File: config.mk
export PLATFORM = ihp-sg13g2
export DESIGN_NAME = writeback_iss
export DESIGN_NICKNAME = d
export VERILOG_FILES = /design/src/rtl/top_level_types.sv /design/src/rtl/load_extract.sv /design/src/rtl/writeback_iss.sv
export SDC_FILE = /design/constraint.sdc
export NUM_CORES = 1
export LEC_CHECK = 0
export BUFFER_PORTS_ARGS = -buffer_cell sg13g2_buf_4
export CAP_MARGIN = 20
export CORE_UTILIZATION = 30
export CTS_CLUSTER_SIZE = 4
export DETAILED_ROUTE_END_ITERATION = 12
export PLACE_DENSITY = 0.62
export SYNTH_ARGS = -nofsm -noshare
export SYNTH_HDL_FRONTEND = slang
export SYNTH_SLANG_ARGS = --single-unit
File: constraint.sdc
create_clock -name clk -period 1.9 [get_ports clk]
set_clock_uncertainty 0.15 [all_clocks]
set_input_delay 0.19 -clock clk [delete_from_list [all_inputs] [get_ports clk]]
set_output_delay 0.19 -clock clk [all_outputs]
set_load 0.03 [all_outputs]
File: src/rtl/top_level_types.sv
// Shared types for the writeback stage and its register-file write port.
package top_level_types;

  localparam int unsigned DATA_W = 32;
  localparam int unsigned REG_W  = 5;

  typedef logic [DATA_W-1:0] unsigned_32;

  typedef enum logic [1:0] {
    WB_NONE = 2'd0,
    WB_ALU  = 2'd1,
    WB_LOAD = 2'd2
  } WbKindType;

  typedef enum logic [2:0] {
    LB  = 3'd0,
    LH  = 3'd1,
    LW  = 3'd2,
    LBU = 3'd3,
    LHU = 3'd4
  } MemOpType;

  typedef enum logic [1:0] {
    IDLE     = 2'd0,
    WAIT_MEM = 2'd1,
    WRITE    = 2'd2
  } WbStateType;

  typedef struct packed {
    logic [REG_W-1:0] dst;
    unsigned_32       dstdata;
  } RegfileWriteType;

  typedef struct packed {
    logic [REG_W-1:0] dst;
    WbKindType        kind;
    unsigned_32       alu_data;
    MemOpType         mem_op;
    logic [1:0]       addr_lo;
  } WbReqType;

endpackage

File: src/rtl/load_extract.sv
// Selects the addressed byte/halfword/word of a load response and extends it.
module load_extract
  import top_level_types::*;
(
  input  MemOpType   mem_op,
  input  logic [1:0] addr_lo,
  input  unsigned_32 word,
  output unsigned_32 ext_data_c,
  output logic       misaligned_c
);

  logic [7:0]  byte_v;
  logic [15:0] half_v;

  // Lane select, then sign/zero extension and alignment check by op
  always_comb begin
    byte_v       = word[{addr_lo, 3'b000} +: 8];
    half_v       = addr_lo[1] ? word[31:16] : word[15:0];
    ext_data_c   = '0;
    misaligned_c = 1'b0;
    case (mem_op)
      LB:  ext_data_c = {{24{byte_v[7]}}, byte_v};
      LBU: ext_data_c = {24'h000000, byte_v};
      LH: begin
        ext_data_c   = {{16{half_v[15]}}, half_v};
        misaligned_c = addr_lo[0];
      end
      LHU: begin
        ext_data_c   = {16'h0000, half_v};
        misaligned_c = addr_lo[0];
      end
      LW: begin
        ext_data_c   = word;
        misaligned_c = (addr_lo != 2'b00);
      end
      default: ;
    endcase
  end

endmodule

File: src/rtl/writeback_iss.sv
// Writeback stage: retires ALU results and loads into the register file.
module writeback_iss
  import top_level_types::*;
(
  input  logic            clk,
  input  logic            rst,
  input  logic            wb_req_valid,
  output logic            wb_req_ready,
  input  WbReqType        wb_req,
  input  logic            mem_rsp_valid,
  input  unsigned_32      mem_rsp_data,
  output RegfileWriteType CtlToRegs_port,
  output logic            CtlToRegs_port_sync,
  output logic            wb_done,
  output logic            wb_err
);

  WbStateType      state_q, state_d;
  WbReqType        req_q, req_d;
  logic            ready_q, ready_d;
  RegfileWriteType port_q, port_d;
  logic            sync_q, sync_d;
  logic            done_q, done_d;
  logic            err_q, err_d;

  logic            accept;
  MemOpType        ext_op;
  logic [1:0]      ext_lo;
  unsigned_32      ext_data;
  logic            ext_misaligned;

  assign accept = wb_req_valid & ready_q;

  // In IDLE the extractor checks the incoming request; afterwards it serves the latched load
  assign ext_op = (state_q == IDLE) ? wb_req.mem_op  : req_q.mem_op;
  assign ext_lo = (state_q == IDLE) ? wb_req.addr_lo : req_q.addr_lo;

  load_extract u_load_extract (
    .mem_op       (ext_op),
    .addr_lo      (ext_lo),
    .word         (mem_rsp_data),
    .ext_data_c   (ext_data),
    .misaligned_c (ext_misaligned)
  );

  // State and request registers; reset drops any in-flight load
  always_ff @(posedge clk or posedge rst) begin
    if (rst) begin
      state_q <= IDLE;
      req_q   <= WbReqType'('0);
    end else begin
      state_q <= state_d;
      req_q   <= req_d;
    end
  end

  // Next-state: route accepted requests, wait for memory, single write cycle
  always_comb begin
    state_d = state_q;
    req_d   = req_q;
    case (state_q)
      IDLE: begin
        if (accept) begin
          req_d = wb_req;
          if (wb_req.kind == WB_ALU) begin
            state_d = WRITE;
          end else if (wb_req.kind == WB_LOAD && !ext_misaligned) begin
            state_d = WAIT_MEM;
          end
        end
      end
      WAIT_MEM: if (mem_rsp_valid) state_d = WRITE;
      WRITE:    state_d = IDLE;
      default:  state_d = IDLE;
    endcase
  end

  // Output next values; writes to x0 keep the strobe low
  always_comb begin
    ready_d = (state_d == IDLE);
    port_d  = port_q;
    sync_d  = 1'b0;
    done_d  = 1'b0;
    err_d   = err_q;
    if (mem_rsp_valid && state_q != WAIT_MEM) err_d = 1'b1;
    case (state_q)
      IDLE: begin
        if (accept) begin
          case (wb_req.kind)
            WB_ALU: begin
              port_d = '{dst: wb_req.dst, dstdata: wb_req.alu_data};
              sync_d = (wb_req.dst != '0);
              done_d = 1'b1;
            end
            WB_LOAD: begin
              if (ext_misaligned) begin
                err_d  = 1'b1;
                done_d = 1'b1;
              end
            end
            default: done_d = 1'b1;
          endcase
        end
      end
      WAIT_MEM: begin
        if (mem_rsp_valid) begin
          port_d = '{dst: req_q.dst, dstdata: ext_data};
          sync_d = (req_q.dst != '0);
          done_d = 1'b1;
        end
      end
      default: ;
    endcase
  end

  // Registered outputs
  always_ff @(posedge clk or posedge rst) begin
    if (rst) begin
      ready_q <= 1'b1;
      port_q  <= RegfileWriteType'('0);
      sync_q  <= 1'b0;
      done_q  <= 1'b0;
      err_q   <= 1'b0;
    end else begin
      ready_q <= ready_d;
      port_q  <= port_d;
      sync_q  <= sync_d;
      done_q  <= done_d;
      err_q   <= err_d;
    end
  end

  assign wb_req_ready        = ready_q;
  assign CtlToRegs_port      = port_q;
  assign CtlToRegs_port_sync = sync_q;
  assign wb_done             = done_q;
  assign wb_err              = err_q;

endmodule

==> results.txt <==
The run finished with clean final reports. After synthesis, the cell types taking the most area are dfrbpq_1 46%, mux2_1 10%, nand2_1 7.4%. The via count is 3456.

The sequential share of the synthesized area came out at 0.4571. The number of buffers added for setup after CTS is 0. In the final design database the tool counted 637 nets. The wire length of the first global-routing pass is 25470 um. The worst pin sits at a relative slew slack of 0.8865. The required time of the worst setup path is 1.86 ns. The most frequently used cell type in the post-synthesis netlist is nand2_1.

The critical path goes through nor2_2 > buf_1 > mux2_1 > nor2_1 > mux2_1 > a21oi_2 > buf_1 > a22oi_1. The internal power contribution is 3260 uW. For this floorplan the total number of well-tap instances is 0. The final count of pins violating max slew is 0. The repair_antennas step left the layout with diodes totalling 0. The share of power burned in registers is 0.508. The global-route usage over all layers came out at 0.07777. The largest fanout of any net on the critical path came out at 7. The number of detailed-route iterations in the first pass came out at 4. The worst setup path category is register to register. CTS saw 53 sinks. The via count of the first global-routing pass is 3593.

After detailed routing, the number of remaining DRC violations is 0. The share of synthesized area in the top cell type comes to 0.4571. The actual slew at the worst max-slew pin is 0.2846 ns. The synthesized net count is 432.

After synthesis, the most frequently instantiated cells are 58 x nand2_1, 53 x dfrbpq_1, 43 x o21ai_1, 33 x a22oi_1, 32 x mux2_1. The share of the clock period used by the worst path is 0.9165. The clock tree root buffer cell is buf_4. The H-tree was split into 3 levels. The mapped netlist covers 5681 um2. The share of power burned in combinational logic is 0.401. The leakage dissipation is 0.7006 uW. The residual overflow from global routing came out at 0.

The number of placement rows came out at 36. The clock reaches the later pin of the worst-skew pair after 0.24 ns. The number of instances in the synthesized netlist came out at 352. The post-synthesis cell type count came out at 32. Summed over all failing endpoints, the final setup total negative slack is 0 ns.

The maximum number of pins on one net before global-route repair came out at 9. The clock input transition at the sequential cells of the worst setup and hold paths came out at 0.05 ns. The total wirelength of the detailed-routed design is 16970 um. The max-cap violation count is 0. The placeable core area is 18680 um2.

The count of pins on the block boundary came out at 121. The count of state elements after synthesis is 53. For this run, the number of Yosys warnings is 1.

Gates resized during post-CTS repair numbered 0. The worst-case clock buffer depth is 2. Setup repair after global routing left no endpoint under its margin.

The category of cells accounting for the largest share of critical-path delay is multiplexers. The critical path's slowest cell is dfrbpq_1. The die covers 29790 um2. The post-route standard cell area excluding fillers came out at 8535 um2. The area overhead of the layout relative to synthesis is 50.24%. Data arrives at the worst endpoint at 1.70 ns.

The switching power of the nets is 1447 uW. STA classifies the critical path endpoint as a register. The total of buffers placed on input and output ports came out at 120. The switching share of power came out at 0.3074. The filler cell count in the final layout came out at 1123. The path category of the worst min-delay check is input pin to register. Power spread over the standard cell area amounts to 551.5 nW/um2. The post-synthesis cell type with the largest combined area is dfrbpq_1.

The detailed-placement wirelength estimate is 13620 um. The startpoint type of the worst setup path is a register. The count of endpoints failing setup in the final report came out at 0. TritonCTS created 9 clock buffers. Measured along the x axis, the die boundary spans 172.6 um. The combined buffer and inverter count along the critical path is 2.

The die is 172.6 um tall. The longest individual stage delay on the worst path came out at 0.23 ns. The share of post-route cells with drive strength above 1 came out at 0.2491.

The worst-case IR drop observed on VDD is 8.570 mV. The detail-routed via count per cell is 6.194. The DRC marker count from the first detailed-route iteration came out at 180. The number of antenna violations at the first check in global routing was 0. For this configuration, the core starts out at a cell density of 0.3041. The wire length per cell after detailed routing came out at 30.41 um. The TritonCTS clock tree is built. The clock group share of total power is 0.090.

Static timing analysis puts the maximum clock frequency at 574.2 MHz. The antenna violation net count after detailed routing came out at 0. The number of max-fanout violations in the final report was 0. The clock period minus final worst setup slack is 1.741 ns. The count of final hold-check violations is 0. Summing all placed instances gives a cell area of 7555 um2. The post-synthesis area per instance is 16.14 um2. For this run, the leading register cell type out of synthesis is dfrbpq_1.

The weighted congestion reported at the end of routability-driven placement is 0.5424. The area of the multi-input gates came out at 2791 um2. The area used by sequential logic in the layout is 2596 um2.
[per-stage QoR]
step | hold slack [ns] | power, uW | worst slack (ns) | util | std cells
after floorplan | 0.1356 | 3415 | 0.4242 | - | 352
after global placement | 0.1277 | 4211 | 0.2366 | 0.4040 | 494
after detailed placement | 0.1282 | 4241 | 0.1898 | 0.4044 | 495
after CTS | 0.0003770 | 4721 | 0.1733 | 0.4516 | 552
after global routing | 0.008082 | 4943 | 0.02469 | 0.4569 | 558
final | 0.01934 | 4707 | 0.1586 | 0.4569 | 558
[cell type report]
| class | count | share of cell area |
|---|---|---|
| inverters | 11 | 0.007015 |
| repair buffers | 221 | 0.3446 |
| flip-flops and latches | 53 | 0.3042 |
| clock inverters | 3 | 0.001913 |
| multi-input cells | 261 | 0.3270 |
| clock buffers | 9 | 0.01531 |
[registers in the layout, indices dropped and copies added, names as in the netlist]
| name | count |
|---|---|
| CtlToRegs_port_sync | 1 |
| req_q | 10 |
| CtlToRegs_port | 37 |
| wb_req_ready | 1 |
| state_q | 2 |
| wb_err | 1 |
| wb_done | 1 |
[repair_timing]
action	in CTS	in global routing
hold buffers	45	6
setup endpoints to repair	0	0
endpoints found under the hold margin	31	6
[layer usage]
metal   vias to the layer above  GRT usage  wire length, um
Metal1                     1722          -                -
Metal2                     1616     0.1998             8682
Metal3                      116     0.1171             7324
Metal4                        2   0.003377              918
Metal5                        -          0               41
[cell families after synthesis]
family / count (synthesis) / share of synthesized area
buffers and inverters: 38 / 0.05175
AOI/OAI and AO/OA: 112 / 0.2055
DFF: 53 / 0.4571
muxes: 32 / 0.1022
xor gates and xnor gates: 6 / 0.01533
and+or+nand+nor: 111 / 0.1680
[cell usage in the layout, fill, tap and decap left out, types with 3 or more instances in the layout]
cell           count
nand2b_1           5
nor3_1             6
nor2b_1            5
dfrbpq_1          53
a21oi_2            3
or2_1              4
buf_4            129
nand3_1            5
a21o_1             9
a221oi_1           8
nor4_1             3
a21oi_1           16
a22oi_1           33
buf_1             48
mux2_1            32
o21ai_1           43
inv_1             14
xnor2_1            4
nand2_1           58
nor2_1             5
dlygate4sd3_1     51
and2_1             8
[path summary, 6_finish.rpt]
check / slack [ns] / start / to / depth (start not counted)
setup / recovery: 0.16 / state_q[0] / CtlToRegs_port[19] / 8
hold / removal: 0.02 / wb_req[11] / CtlToRegs_port[6] / 3
setup reg to reg: 0.16 / state_q[0] / CtlToRegs_port[19] / 8
hold reg to reg: 0.14 / CtlToRegs_port[36] / CtlToRegs_port[36] / 2
max in group asynchronous: 1.03 / rst / CtlToRegs_port[26] / 4
min in group asynchronous: 0.15 / rst / wb_req_ready / 2
[tightest hold or removal path: stages]
cell	delay, ns
buf_4	0.06
a21oi_1	0.07
o21ai_1	0.06
[power groups by stage]
stage | clock, uW | sequential [uW] | combinational [uW]
floorplan | 0 | 2680 | 737
global placement | 0 | 2400 | 1810
detailed placement | 0 | 2410 | 1830
CTS | 435 | 2390 | 1890
global route | 476 | 2430 | 2030
finish | 425 | 2390 | 1890
No activity file was read; power rests on OpenSTA's default activity.
